### src/rtl/bus_mon_pkg.sv
// Shared types and helpers for the bus activity monitor: FSM state encoding
// and the Hamming-distance result width.
package bus_mon_pkg;

   localparam logic [1:0] ST_IDLE  = 2'd0;
   localparam logic [1:0] ST_PRIME = 2'd1;
   localparam logic [1:0] ST_COUNT = 2'd2;
   localparam logic [1:0] ST_HOLD  = 2'd3;

   typedef enum logic [1:0] {
      IDLE  = ST_IDLE,
      PRIME = ST_PRIME,
      COUNT = ST_COUNT,
      HOLD  = ST_HOLD
   } state_e;

   // Bits needed to hold a distance of 0..w.
   function automatic int hd_w(input int w);
      return $clog2(w + 32'sd1);
   endfunction

endpackage

### src/rtl/bus_activity_monitor_popcount.sv
// Combinational Hamming distance between two bus words.
module popcount
   import bus_mon_pkg::*;
#(
   parameter int W = 8
) (
   input  logic [W-1:0]        a,
   input  logic [W-1:0]        b,
   output logic [hd_w(W)-1:0]  cnt
);

   localparam int HW = hd_w(W);

   // Sum the differing bit positions.
   always_comb begin
      cnt = '0;
      for (int i = 0; i < W; i++) begin
         cnt = cnt + HW'(a[i] ^ b[i]);
      end
   end

endmodule

### src/rtl/bus_activity_monitor.sv
// Measures bit toggles and peak per-step Hamming distance of a bus over a
// programmable window of samples; reports through a valid/ready port.
module bus_activity_monitor
   import bus_mon_pkg::*;
#(
   parameter int W     = 8,
   parameter int CNT_W = 16,
   parameter int LEN_W = 16
) (
   input  logic                ck,
   input  logic                rst,
   input  logic [W-1:0]        bus_in,
   input  logic                sample_en,
   input  logic                start,
   input  logic [LEN_W-1:0]    window_len,
   output logic                busy,
   output logic                res_valid,
   input  logic                res_ready,
   output logic [CNT_W-1:0]    res_count,
   output logic [hd_w(W)-1:0]  res_max_hd,
   output logic                res_sat
);

   localparam int HW = hd_w(W);
   localparam logic [LEN_W-1:0] ONE_LEN = {{(LEN_W-1){1'b0}}, 1'b1};
   localparam logic [CNT_W-1:0] ACC_MAX = '1;

   state_e            state_r, state_s;
   logic [W-1:0]      prev_r;
   logic [LEN_W-1:0]  remaining_r;
   logic [CNT_W-1:0]  acc_r, acc_s;
   logic [HW-1:0]     max_r, max_s, hd_s;
   logic              sat_r, sat_s;
   logic [CNT_W:0]    sum_s;

   popcount #(.W(W)) u_popcount (
      .a   (bus_in),
      .b   (prev_r),
      .cnt (hd_s)
   );

   // FSM state register.
   always_ff @(posedge ck) begin
      if (rst) begin
         state_r <= IDLE;
      end else begin
         state_r <= state_s;
      end
   end

   // Next-state decode.
   always_comb begin
      state_s = state_r;
      case (state_r)
         IDLE:    if (start) state_s = PRIME; else state_s = IDLE;
         PRIME: begin
            if (sample_en) begin
               if (window_len == '0) state_s = HOLD; else state_s = COUNT;
            end else begin
               state_s = PRIME;
            end
         end
         COUNT:   if (sample_en && (remaining_r == ONE_LEN)) state_s = HOLD; else state_s = COUNT;
         HOLD:    if (res_ready) state_s = IDLE; else state_s = HOLD;
         default: state_s = IDLE;
      endcase
   end

   // Saturating accumulate and running maximum for the current sample.
   always_comb begin
      sum_s = {1'b0, acc_r} + (CNT_W + 1)'(hd_s);
      if (sum_s[CNT_W]) begin
         acc_s = ACC_MAX;
         sat_s = 1'b1;
      end else begin
         acc_s = sum_s[CNT_W-1:0];
         sat_s = sat_r;
      end
      if (hd_s > max_r) max_s = hd_s; else max_s = max_r;
   end

   // Datapath and registered result/status outputs.
   always_ff @(posedge ck) begin
      if (rst) begin
         prev_r      <= '0;
         remaining_r <= '0;
         acc_r       <= '0;
         max_r       <= '0;
         sat_r       <= 1'b0;
         res_count   <= '0;
         res_max_hd  <= '0;
         res_sat     <= 1'b0;
         busy        <= 1'b0;
         res_valid   <= 1'b0;
      end else begin
         busy      <= (state_s != IDLE);
         res_valid <= (state_s == HOLD);
         case (state_r)
            IDLE: begin
               if (start) begin
                  acc_r <= '0;
                  max_r <= '0;
                  sat_r <= 1'b0;
               end
            end
            PRIME: begin
               if (sample_en) begin
                  prev_r      <= bus_in;
                  remaining_r <= window_len;
                  if (window_len == '0) begin
                     res_count  <= '0;
                     res_max_hd <= '0;
                     res_sat    <= 1'b0;
                  end
               end
            end
            COUNT: begin
               if (sample_en) begin
                  acc_r       <= acc_s;
                  max_r       <= max_s;
                  sat_r       <= sat_s;
                  prev_r      <= bus_in;
                  remaining_r <= remaining_r - ONE_LEN;
                  // Final transition: publish including this sample's distance.
                  if (remaining_r == ONE_LEN) begin
                     res_count  <= acc_s;
                     res_max_hd <= max_s;
                     res_sat    <= sat_s;
                  end
               end
            end
            HOLD: begin
            end
            default: begin
            end
         endcase
      end
   end

endmodule

### config.mk
export PLATFORM = asap7
export DESIGN_NAME = bus_activity_monitor
export DESIGN_NICKNAME = d
export VERILOG_FILES = /design/src/rtl/bus_mon_pkg.sv /design/src/rtl/bus_activity_monitor_popcount.sv /design/src/rtl/bus_activity_monitor.sv
export SDC_FILE = /design/constraint.sdc
export NUM_CORES = 1
export LEC_CHECK = 0
export BUFFER_PORTS_ARGS = -buffer_cell BUFx2_ASAP7_75t_R
export CORE_MARGIN = 2
export CORE_UTILIZATION = 35
export CORNER = BC
export DETAILED_ROUTE_END_ITERATION = 10
export PLACE_DENSITY_LB_ADDON = 0.2
export SETUP_SLACK_MARGIN = 50.0
export SYNTH_ARGS = -nofsm -noshare
export SYNTH_HDL_FRONTEND = slang
export SYNTH_SLANG_ARGS = --single-unit
### constraint.sdc
# times in ps, capacitances in fF
create_clock -name ck -period 503 [get_ports ck]
set_input_delay 50.3 -clock ck [delete_from_list [all_inputs] [get_ports ck]]
set_output_delay 50.3 -clock ck [all_outputs]
set_load 10 [all_outputs]
---- Yosys cells after proc, flatten, opt, wreduce, memory -nomap -nowiden ----
Cells that the tools add are included.
cells by class
  $add $sub $neg .......................... 9
  order comparisons ....................... 1
  eq/ne operators ......................... 10
  mux-type cells .......................... 36
  bitwise gates (word level) .............. 8
  reduce and logical (&&, ||, !) cells .... 11
operators by type and width
  kind                     number
  $mux W16                 9
  $pmux W16 S2             3
  $add A4 B4 Y4            7
  $mux W4                  7
  $add A16 B4 Y17          1
  $eq A16 B1 Y1 const B    1
  $logic_not A16 Y1        1
  $pmux W4 S2              2
  $sub A16 B1 Y16 const B  1
  $mux W1                  10
  $ne A2 B2 Y1 const B     5
  $pmux W2 S4              1
  $xor A1 B1 Y1            8
  $eq A2 B2 Y1 const B     3
  $reduce_and A3 Y1        2
  $reduce_bool A2 Y1       3
  $reduce_and A5 Y1        1
  $gt A4 B4 Y1             1
  $mux W2                  2
  $pmux W1 S2              2
  $eq A2 B1 Y1 const B     1
  $logic_not A2 Y1         1
  $reduce_and A2 Y1        1
  $reduce_or A2 Y1         1
  $logic_and A1 B1 Y1      1
word-level totals
  flip-flop bits (word level) ............. 70
  bits of input ports ..................... 29
  output and inout port bits .............. 23
  word-level logic and storage cells ...... 86

---- Longest topological paths before layout ----
Gate-level depths: netlist of the first run.
  word-level depth ........................ 13
  mapped depth ............................ 18
  mapped depth without buffers ............ 17

---- Cells and area by module ----
Synthesis of the first run repeated with hierarchy kept, for this count alone.
unflattened totals
  cell total of the unflattened synthesis .. 512
  area total of the unflattened synthesis .. 63.613 µm²
by module, submodules not included
  module                instances  cells an instance  area each (µm²)  sequential area each (µm²)
  bus_activity_monitor  1          487                60.420           20.412
  popcount              1          25                 3.193            0.000

---- Least setup slack after synthesis of the first run ----
No wires, ideal clock.
  path type ............................... in2reg
  from .................................... in bus_in[1]
  to ...................................... reg res_count[14]
  library setup time ...................... 14.5 ps
  data arrival time ....................... 522.3 ps
  data required time ...................... 488.5 ps
  setup slack ............................. -33.8 ps
  cell stages on the path ................. 18
  path buffers ............................ 1
  path through ............................ XNOR2x2 > FAx1 > INVx1 > FAx1 > INVx1 > FAx1 > NOR2x1 > FAx1 > INVx1 > FAx1 > INVx1 > AND3x1 > AOI21x1 > MAJx2 > BUFx6f > OR5x1 > AO221x1 > OAI21x1
on the way
  cells in the longest elaborated chain, start to end .. 13
RTL lines
  element                      RTL line                             RTL
  start: declaration           bus_activity_monitor.sv:12           input logic [W-1:0] bus_in,
  $xor A1 B1 Y1                bus_activity_monitor_popcount.sv:18  cnt = cnt + HW'(a[i] ^ b[i]);
  $add A4 B4 Y4 (7 in series)  bus_activity_monitor_popcount.sv:18
  $add A16 B4 Y17              bus_activity_monitor.sv:71           sum_s = {1'b0, acc_r} + (CNT_W + 1)'(hd_s);
  $mux W16                     bus_activity_monitor.sv:72           if (sum_s[CNT_W]) begin
  $mux W16                     bus_activity_monitor.sv:125          if (remaining_r == ONE_LEN) begin
  $mux W16                     bus_activity_monitor.sv:118          if (sample_en) begin
  $pmux W16 S2                 bus_activity_monitor.sv:98           case (state_r)
  end signal: assignment       bus_activity_monitor.sv:126          res_count <= acc_s;
  end: declaration             bus_activity_monitor.sv:19           output logic [CNT_W-1:0] res_count,
Every way passes these cells. The select of a mux whose other input is x is not followed.
A chain may end at the register's enable or synchronous reset.

---- Worst setup path after layout of the first run ----
  from .................................... reg prev_r[1]
  to ...................................... reg res_count[14]
on the way
  cells in the longest elaborated chain, start to end .. 13
RTL lines
  element                      RTL line                             RTL
  start: declaration           bus_activity_monitor.sv:29           logic [W-1:0] prev_r;
  start signal: assignment     bus_activity_monitor.sv:108          prev_r <= bus_in;
  start signal: assignment     bus_activity_monitor.sv:122          prev_r <= bus_in;
  $xor A1 B1 Y1                bus_activity_monitor_popcount.sv:18
  $add A4 B4 Y4 (7 in series)  bus_activity_monitor_popcount.sv:18
  $add A16 B4 Y17              bus_activity_monitor.sv:71
  $mux W16                     bus_activity_monitor.sv:72
  $mux W16                     bus_activity_monitor.sv:125
  $mux W16                     bus_activity_monitor.sv:118
  $pmux W16 S2                 bus_activity_monitor.sv:98
Every way passes these cells. The select of a mux whose other input is x is not followed.

==> flow_metrics.env, run 1 <==
export IMPL_synthArstFlopShare=0
export IMPL_reg2reg_from="prev_r[1]"
export IMPL_cp_required_ps=538
export IMPL_run_status="completed"
export IMPL_grt_usage=0.0527
export IMPL_wl_m3_um=615
export IMPL_place_congestion=0.528
export IMPL_p_leak_nw=43.8
export IMPL_clockBufferDepth=2
export IMPL_power_per_cell_area_nw_per_um2=10400
export IMPL_die_w_um=17.2
export IMPL_rsz0062_at_grt="true"
export IMPL_relSlewSlack=0.385
export IMPL_dr_pass1_iters=3
export IMPL_drv_slew=0
export IMPL_yosys_area_top_type="DFFHQNx1"
export IMPL_final_area_um2=69.8
export IMPL_max_freq_ghz=2.07
export IMPL_cts_sinks=70
export IMPL_tightest_slew_ps=197
export IMPL_synthToLayoutAreaGrowth_pct=14.6
export IMPL_h_tree_depth=3
export IMPL_hold_path_class="input pin to flop"
export IMPL_cts_clk_slew_worst_paths_ps=20
export IMPL_vias=4354
export IMPL_path_max_fanout=8
export IMPL_period_share=0.961
export IMPL_via_per_inst=6.88
export IMPL_ff2ff_setup_slack_ps=20
export IMPL_grt_overflow_total=0
export IMPL_power_total_uw=726
export IMPL_dpl_hpwl_um=940
export IMPL_place_area_um2=66.0
export IMPL_synthTopCellsByArea="DFFHQNx1, OAI22x1, XNOR2x2, AO21x1, INVx1"
export IMPL_grt_pass1_wl_um=2070
export IMPL_synth_top_cell_area_share=0.335
export IMPL_place_ws_ps=-26.2
export IMPL_die_area_um2=296
export IMPL_antenna_cells=0
export IMPL_r2r_end="res_count[14]"
export IMPL_routed_top_layer="M5"
export IMPL_postCtsHoldBufs=0
export IMPL_final_setup_worst_slack_ps=19.5
export IMPL_wl_m4_um=94
export IMPL_cts_tree="built"
export IMPL_core_rowCount=48
export IMPL_portBuffers=51
export IMPL_cts_root_buffer="BUFx4"
export IMPL_wl_m2_um=527
export IMPL_coreArea_um2=170
export IMPL_hold_viol_final=0
export IMPL_synth_seq_cells=70
export IMPL_die_h_um=17.2
export IMPL_grt_max_degree=33
export IMPL_yosysUniqueCellTypes=39
export IMPL_finalNetCount=567
export IMPL_antenna_left=0
export IMPL_startpoint="prev_r[1]"
export IMPL_crit_end="res_count[14]"
export IMPL_fin_skew_ps=3.64
export IMPL_syn_nets=512
export IMPL_layout_drive_gt1_share=0.358
export IMPL_final_common_cell="DFFHQNx1"
export IMPL_synth_main_ff_cell="DFFHQNx1"
export IMPL_synth_area_um2=60.9
export IMPL_grt_pass1_vias=4229
export IMPL_yosysSeqAreaShare=0.335
export IMPL_layout_common_cells="DFFHQNx1, INVx1, BUFx2"
export IMPL_finalCriticalPeriod_ps=483
export IMPL_syn_instance_count=477
export IMPL_syn_area_per_cell_um2=0.128
export IMPL_crit_path_end_kind="flop"
export IMPL_start_util=0.358
export IMPL_ir_drop_uv=3760
export IMPL_yosysWarningCount=1
export IMPL_clk_latency_ps=49
export IMPL_route_detailed_drc=0
export IMPL_wl_um=1280
export IMPL_maxCapViolations=0
export IMPL_reg2reg_depth=21
export IMPL_drt_initial_drc_count=109
export IMPL_pin_count=52
export IMPL_arrival_ps=519
export IMPL_routedWlPerCell_um=2.02
export IMPL_start_kind="flop"
export IMPL_numCtsBuffers=9
export IMPL_setup_viol=0
export IMPL_worstSetupPathType="flop to flop"
[critical path: stages (launching register included)]
cell	delay [ps]
DFFHQNx1	43
XNOR2x2	29
FAx1	37
INVx1	13
FAx1	33
INVx1	14
FAx1	44
BUFx3	21
BUFx3	12
BUFx3	14
XNOR2x2	22
NOR2x1	11
FAx1	22
INVx1	12
AO21x1	23
AOI21x1	12
MAJx2	25
BUFx6f	16
BUFx3	13
NOR3x1	14
AO221x1	30
OAI21x1	6
[metal layers]
metal  GRT usage  vias up
M1             -     1772
M5        0.0139        0
M7             0        -
M4        0.0242       36
M6             0        0
M3         0.104      181
M2         0.114     2365
[registers in the layout, summed over array words and instances, names as in the netlist]
name         flops
acc_r           16
remaining_r     16
res_count       16
prev_r           8
max_r            4
res_max_hd       4
state_r          2
busy             1
res_sat          1
res_valid        1
sat_r            1
[synth_stat cells, types with 3 or more instances]
master and instances:
DFFHQNx1 70, INVx1 57, AO21x1 29, AND3x1 26
NAND2x1 26, NOR2x1 24, OA21x2 24, AND2x2 22
BUFx2 22, OAI22x1 22, OR3x1 18, OA211x2 16
XNOR2x2 16, AOI21x1 13, OAI21x1 13, AO32x1 9
OR4x1 9, AND4x1 7, AO221x1 6, FAx1 6
OR2x2 5, AO22x1 4, OA22x2 4, XOR2x2 4
BUFx3 3, BUFx6f 3, MAJx2 3
[per-stage QoR]
stage	hold WS (ps)	setup TNS [ps]	util	instances
after floorplan	34.0	-405	-	477
final	21.9	0	0.411	633
after CTS	19.6	0	0.407	628
after global routing	17.9	0	0.411	633
after detailed placement	35.2	-592	0.388	605
after global placement	34.7	-245	0.388	605
[worst min path at each step]
stage                        startpoint            end  slack [ps]  depth (start not counted)
after CTS                     bus_in[1]      prev_r[1]          20                          2
final                         bus_in[6]      prev_r[6]          22                          2
after global placement          res_sat        res_sat          35                          1
after global routing          bus_in[3]      prev_r[3]          18                          2
after floorplan                 res_sat        res_sat          34                          1
after detailed placement  res_count[13]  res_count[13]          35                          1
[cell type report]
cell class / instances / area, um^2
Fill cell: 878 / 100
Multi-Input combinational cell: 323 / 36.0
Sequential cell: 70 / 20.4
Timing Repair Buffer: 71 / 5.53
Tap cell: 96 / 2.80
Inverter: 57 / 2.49
Clock buffer: 11 / 1.39
Clock inverter: 5 / 1.17
[cell families (layout without fill, tap and decap cells)]
family,Yosys count,after routing,synth area share
DFF,70,70,0.335
and+or+nand+nor,148,149,0.227
AOI/OAI and AO/OA,145,145,0.280
buffers and inverters,85,144,0.0787
adders and majority gates,9,9,0.0266
xor gates and xnor gates,20,20,0.0526
[report_power, final]
group / internal (mW) / switching [mW]
Clock: 0.0784 / 0.0904
Sequential: 0.223 / 0.0108
Combinational: 0.165 / 0.159
Total: 0.467 / 0.260
[what timing repair did]
item / CTS / global route
cloned: 1 / 0
endpoints found under the setup margin: 38 / 34
pin swaps: 21 / 9
setup buffers: 6 / 5
resized for setup: 2 / 1
Note: power is estimated with default switching activity, not from simulation.
==> run 2, diff against run 1 <==
==> constraint.sdc (replaced) <==
# times in ps, capacitances in fF
create_clock -name ck -period 520 [get_ports ck]
set_input_delay 52 -clock ck [delete_from_list [all_inputs] [get_ports ck]]
set_output_delay 52 -clock ck [all_outputs]
set_load 10 [all_outputs]
==> run 2 against run 1 <==
  * Final cell count stayed put
  * Highest routed layer unchanged
  * Clock-buffer cell count up 1
  * Final area fell by 1.3%
  * Sequential power down 3%
  * Hold slack improved by 3.0 ps
  * Fmax grew 1.5%
  * First-iteration DRC count rose by 11%
  * Die area unchanged
  * Via count is 0.21% lower
  * Flip-flop and latch count unchanged
  * Critical path depth is 3 lower
==> flow_metrics.env, run 2 (synthesized netlist as in run 1, its figures left out) <==
export IMPL_run_status="completed"
export IMPL_pin_count=52
export IMPL_die_w_um=17.2
export IMPL_cpMostUsedCell="FAx1"
export IMPL_relSlewSlack=0.404
export IMPL_crit_path_end_kind="flop"
export IMPL_path_buf_inv=5
export IMPL_final_cells=633
export IMPL_hold_path_class="input pin to flop"
export IMPL_grt_max_degree=33
export IMPL_drt_initial_drc_count=121
export IMPL_power_total_uw=684
export IMPL_arrival_ps=512
export IMPL_cts_sinks=70
export IMPL_maxCapViolations=0
export IMPL_final_common_cell="DFFHQNx1"
export IMPL_tightest_slew_ps=191
export IMPL_ir_drop_uv=2880
export IMPL_dr_pass1_iters=2
export IMPL_clk_latency_ps=48
export IMPL_final_util=0.405
export IMPL_die_h_um=17.2
export IMPL_setup_viol=0
export IMPL_cts_tree="built"
export IMPL_place_congestion=0.536
export IMPL_finalNetCount=567
export IMPL_postCtsHoldBufs=0
export IMPL_max_freq_ghz=2.10
export IMPL_portBuffers=51
export IMPL_routedWlPerCell_um=2.01
export IMPL_placed_cells=603
export IMPL_fin_skew_ps=3.14
export IMPL_path_delay_family="adder cells"
export IMPL_period_share=0.916
export IMPL_h_tree_depth=3
export IMPL_grt_usage=0.0524
export IMPL_final_setup_worst_slack_ps=43.7
export IMPL_cts_root_buffer="BUFx4"
export IMPL_wl_um=1270
export IMPL_reg_largest_list="acc_r x16, remaining_r x16, res_count x16"
export IMPL_worstSetupPathType="flop to flop"
export IMPL_grt_overflow_total=0
export IMPL_die_area_um2=296
export IMPL_numCtsBuffers=9
export IMPL_antenna_cells=0
export IMPL_dpl_hpwl_um=924
export IMPL_rsz0062_at_grt="true"
export IMPL_grt_pass1_wl_um=2050
export IMPL_p_leak_nw=43.9
export IMPL_setup_tns_ps=0
export IMPL_coreArea_um2=170
export IMPL_cp_required_ps=556
export IMPL_core_rowCount=48
export IMPL_power_per_cell_area_nw_per_um2=9940
export IMPL_hold_viol_final=0
export IMPL_antenna_left=0
export IMPL_finalCriticalPeriod_ps=476
export IMPL_cp_slowest_stage_delay_ps=45
export IMPL_start_kind="flop"
export IMPL_crit_chain="XNOR2x2 > FAx1 > INVx1 > FAx1 > INVx1 > FAx1 > NOR2x1 > FAx1 > INVx1 > FAx1 > INVx1 > AND3x2 > AOI21x1 > MAJx2 > OR4x2 > BUFx3 > OA21x2 > OAI22x1"
export IMPL_path_max_fanout=4
export IMPL_layout_drive_gt1_share=0.358
export IMPL_layout_common_cells="DFFHQNx1, INVx1, BUFx2"
export IMPL_crit_slowest_cell="FAx1"
export IMPL_route_detailed_drc=0
export IMPL_grt_pass1_vias=4127
export IMPL_vias=4345
export IMPL_synthToLayoutAreaGrowth_pct=13.0
export IMPL_clockBufferDepth=2
export IMPL_cts_clk_slew_worst_paths_ps=18
export IMPL_place_ws_ps=-13.1
export IMPL_drv_slew=0
export IMPL_via_per_inst=6.86
export IMPL_start_util=0.358
-- run 2: cell count changes in the layout (fill, tap and decap cells not counted), sizes merged --
cell	previous run	this run
CKINVDC	3	0
BUF	82	84
INV	59	61
OR4	11	10
-- run 2: metal layers --
layer  vias to the layer above  part of all wire  track usage  wire length [um]
M1                        1769                 -            -                 -
M2                        2364              0.41        0.115               528
M3                         178              0.47        0.101               602
M4                          34             0.086       0.0264               109
M5                           0             0.026       0.0130                33
M6                           0                 0            0                 0
M7                           -                 0            0                 0
-- run 2: where the power goes --
| group | leakage, nW | switching, mW | internal, mW |
|---|---|---|---|
| Combinational | 31.1 | 0.154 | 0.158 |
| Sequential | 11.5 | 0.0106 | 0.216 |
| Clock | 1.30 | 0.0803 | 0.0663 |
| Total | 43.9 | 0.245 | 0.440 |
-- run 2: cell type report --
| class | instances | area [um^2] |
|---|---|---|
| Fill cell | 863 | 101 |
| Multi-Input combinational cell | 322 | 35.8 |
| Sequential cell | 70 | 20.4 |
| Timing Repair Buffer | 72 | 5.73 |
| Tap cell | 96 | 2.80 |
| Inverter | 57 | 2.49 |
| Clock buffer | 12 | 1.34 |
| Clock inverter | 4 | 0.350 |
-- run 2: final timing paths --
path | from | end | slack [ps] | depth (start not counted)
worst min register to register | res_count[13] | res_count[13] | 35 | 1
worst min-delay path | bus_in[6] | prev_r[6] | 25 | 2
worst max-delay path | prev_r[0] | res_count[6] | 44 | 18
worst max register to register | prev_r[0] | res_count[6] | 44 | 18
-- run 2: stage by stage --
step                      area [um^2]  hold slack [ps]
after global placement           65.8             34.8
after CTS                        68.6             22.8
final                            68.9             24.9
after floorplan                  61.0             34.0
after global routing             68.9             20.9
after detailed placement         65.8             35.1
-- run 2: repair_timing --
action	in CTS	in global routing
resized for setup	0	1
cloned	0	0
pin swaps	12	11
setup endpoints to repair	34	34
setup buffers	11	3
==> run 3, diff against run 2 <==
--- a/config.mk
+++ b/config.mk
@@ -14,4 +14,6 @@
 export SETUP_SLACK_MARGIN = 50.0
 export SYNTH_ARGS = -nofsm -noshare
 export SYNTH_HDL_FRONTEND = slang
+export SYNTH_HIERARCHICAL = 1
+export SYNTH_MINIMUM_KEEP_SIZE = 0
 export SYNTH_SLANG_ARGS = --single-unit
==> constraint.sdc (replaced) <==
# times in ps, capacitances in fF
create_clock -name ck -period 570 [get_ports ck]
set_input_delay 57 -clock ck [delete_from_list [all_inputs] [get_ports ck]]
set_output_delay 57 -clock ck [all_outputs]
set_load 10 [all_outputs]
==> run 3 against run 2 <==
  * Sequential share of layout area fell by 0.20 points
  * Clock-buffer cell count rose by 3
  * Clock skew fell by 0.12 ps
  * Hold slack improved by 1.1 ps
  * Non-clock buffer count fell by 19
  * Die area rose by 3.4%
  * Fmax fell by 5.2%
  * Setup slack improved by 24 ps
  * Critical path type unchanged
==> flow_metrics.env, run 3 <==
export IMPL_grt_usage=0.0586
export IMPL_setup_viol=0
export IMPL_internal_power_uw=377
export IMPL_power_per_cell_area_nw_per_um2=8450
export IMPL_clockPowerShare=0.221
export IMPL_synth_adder_area_share=0.0160
export IMPL_arrival_ps=547
export IMPL_ff2ff_setup_slack_ps=68
export IMPL_pin_count=52
export IMPL_place_congestion=0.546
export IMPL_pwr_share_comb=0.425
export IMPL_drv_slew=0
export IMPL_cts_clk_slew_worst_paths_ps=16
export IMPL_cts_sinks=70
export IMPL_final_util=0.391
export IMPL_final_common_cell="DFFHQNx1"
export IMPL_setup_tns_ps=0
export IMPL_dpl_hpwl_um=1060
export IMPL_crit_slowest_cell="FAx1"
export IMPL_crit_path_end_kind="flop"
export IMPL_layout_common_cells="DFFHQNx1, INVx1, BUFx2"
export IMPL_fin_skew_ps=3.02
export IMPL_synth_compound_area_share=0.285
export IMPL_relSlewSlack=0.409
export IMPL_clk_latency_ps=47
export IMPL_grt_max_degree=31
export IMPL_p_sw_uw=208
export IMPL_vias=4710
export IMPL_synthToLayoutAreaGrowth_pct=9.03
export IMPL_core_rowCount=49
export IMPL_dr_pass1_iters=4
export IMPL_synthArstFlopShare=0
export IMPL_portBuffers=51
export IMPL_grt_pass1_wl_um=2280
export IMPL_p_leak_nw=44.1
export IMPL_rsz0062_at_grt="false"
export IMPL_grt_overflow_total=0
export IMPL_synth_main_ff_cell="DFFHQNx1"
export IMPL_run_status="completed"
export IMPL_coreArea_um2=177
export IMPL_synth_top_cell_area_share=0.321
export IMPL_cp_required_ps=615
export IMPL_synth_xor_area_frac=0.0481
export IMPL_hold_viol_final=0
export IMPL_antenna_left=0
export IMPL_yosys_area_top_type="DFFHQNx1"
export IMPL_cts_root_buffer="BUFx4"
export IMPL_max_freq_ghz=1.99
export IMPL_start_util=0.359
export IMPL_h_tree_depth=3
export IMPL_tightest_slew_ps=189
export IMPL_cp_slowest_stage_delay_ps=52
export IMPL_seqPwrFrac=0.355
export IMPL_routedWlPerCell_um=2.28
export IMPL_drt_initial_drc_count=129
export IMPL_postCtsHoldBufs=0
export IMPL_worstSetupPathType="flop to flop"
export IMPL_synth_area_um2=63.6
export IMPL_syn_area_per_cell_um2=0.124
export IMPL_cts_resized_gates=0
export IMPL_hold_path_class="input pin to flop"
export IMPL_switching_share=0.356
export IMPL_synth_simple_area_share=0.240
export IMPL_yosysWarningCount=33
export IMPL_syn_instance_count=512
export IMPL_maxCapViolations=0
export IMPL_syn_nets=546
export IMPL_numCtsBuffers=9
export IMPL_clockBufferDepth=2
export IMPL_die_h_um=17.5
export IMPL_synth_seq_cells=70
export IMPL_crit_chain="INVx1 > XOR2x2 > FAx1 > INVx1 > FAx1 > INVx1 > FAx1 > INVx1 > FAx1 > NOR2x1 > AND4x2 > AOI21x1 > NAND2x1 > AO221x1 > AOI21x1 > OA211x2 > AO21x1 > AO31x2"
export IMPL_start_kind="flop"
export IMPL_die_area_um2=306
export IMPL_synth_comb_area_leader="compound AO/OA/AOI/OAI gates"
export IMPL_finalCriticalPeriod_ps=502
export IMPL_grt_pass1_vias=4370
export IMPL_finalNetCount=579
export IMPL_synth_most_common_cell="DFFHQNx1"
export IMPL_synthTopCellsByArea="DFFHQNx1, AO21x1, INVx1, OA21x2, OA211x2"
export IMPL_post_cts_setup_buffer_count=0
export IMPL_reg_largest_list="acc_r x16, remaining_r x16, res_count x16"
export IMPL_ir_drop_uv=2390
export IMPL_antenna_cells=0
export IMPL_via_per_inst=7.28
export IMPL_layout_drive_gt1_share=0.339
export IMPL_period_share=0.881
export IMPL_wl_um=1470
export IMPL_ys_top_cells_by_count="DFFHQNx1, INVx1, AO21x1"
export IMPL_route_detailed_drc=0
export IMPL_yosysSeqAreaShare=0.321
export IMPL_die_w_um=17.5
export IMPL_yosysUniqueCellTypes=47
export IMPL_cts_tree="built"
export IMPL_path_max_fanout=12
-- run 3: changes by cell type after synthesis, sizes merged, moves of 7 or more --
cell / previous run / this run
INV: 57 / 70
OAI22: 22 / 4
OR2: 5 / 16
AO21: 29 / 36
XNOR2: 16 / 9
-- run 3: per-stage QoR --
step           power (mW)  area (um^2)  std cells  setup slack, ps  hold slack (ps)
2_1_floorplan       0.441         63.6        512             83.3             41.0
3_3_place_gp        0.461         67.8        632             49.7             42.8
3_5_place_dp        0.462         67.8        632             43.3             43.6
4_1_cts             0.589         69.4        647             68.3             24.1
5_1_grt             0.605         69.4        647             51.1             23.7
6_report            0.586         69.4        647             67.8             26.0
-- run 3: path summary, 6_finish.rpt --
kind              cells after the start           from        endpoint
setup / recovery                     18      prev_r[3]   res_count[11]
hold / removal                        3  window_len[4]  remaining_r[4]
setup reg to reg                     18      prev_r[3]   res_count[11]
hold reg to reg                       1      acc_r[15]       acc_r[15]
-- run 3: critical path, delay by kind of cell (launching register included) --
kind | cells | cell delay [ps]
AO/OA/AOI/OAI | 6 | 176
XOR/XNOR | 1 | 28
adder cells (fa/ha/maj) | 4 | 128
buffers and inverters | 4 | 50
flip-flops | 1 | 36
AND/OR/NAND/NOR | 3 | 76
-- run 3: cell families (layout without fill, tap and decap cells) --
logic type,count (synthesis),in the layout
fa+ha+maj,5,5
flops,70,70
compound gates,156,156
buf+inv,101,138
simple gates,161,161
xor+xnor,19,19
-- run 3: routing by layer --
layer  wire [um]  GRT usage  part of all wire
M7             0          0                 0
M6             0          0                 0
M5            45     0.0146             0.031
M4           114     0.0220             0.077
M3           707      0.115              0.48
M2           605      0.133              0.41
-- run 3: final cells by class --
| type | count | area, um^2 |
|---|---|---|
| multi-input combinational | 341 | 37.5 |
| timing repair buffer | 53 | 3.89 |
| clock buffer | 15 | 1.60 |
| tap | 98 | 2.86 |
| sequential | 70 | 20.4 |
| inverter | 70 | 3.11 |
| fill | 896 | 108 |
-- run 3: power by group through the flow --
stage                     sequential (mW)  combinational [mW]  clock (mW)
after floorplan                     0.211               0.230           0
after global placement              0.214               0.247           0
after detailed placement            0.214               0.248           0
after CTS                           0.208               0.249       0.132
after global routing                0.208               0.259       0.137
final                               0.208               0.249       0.129
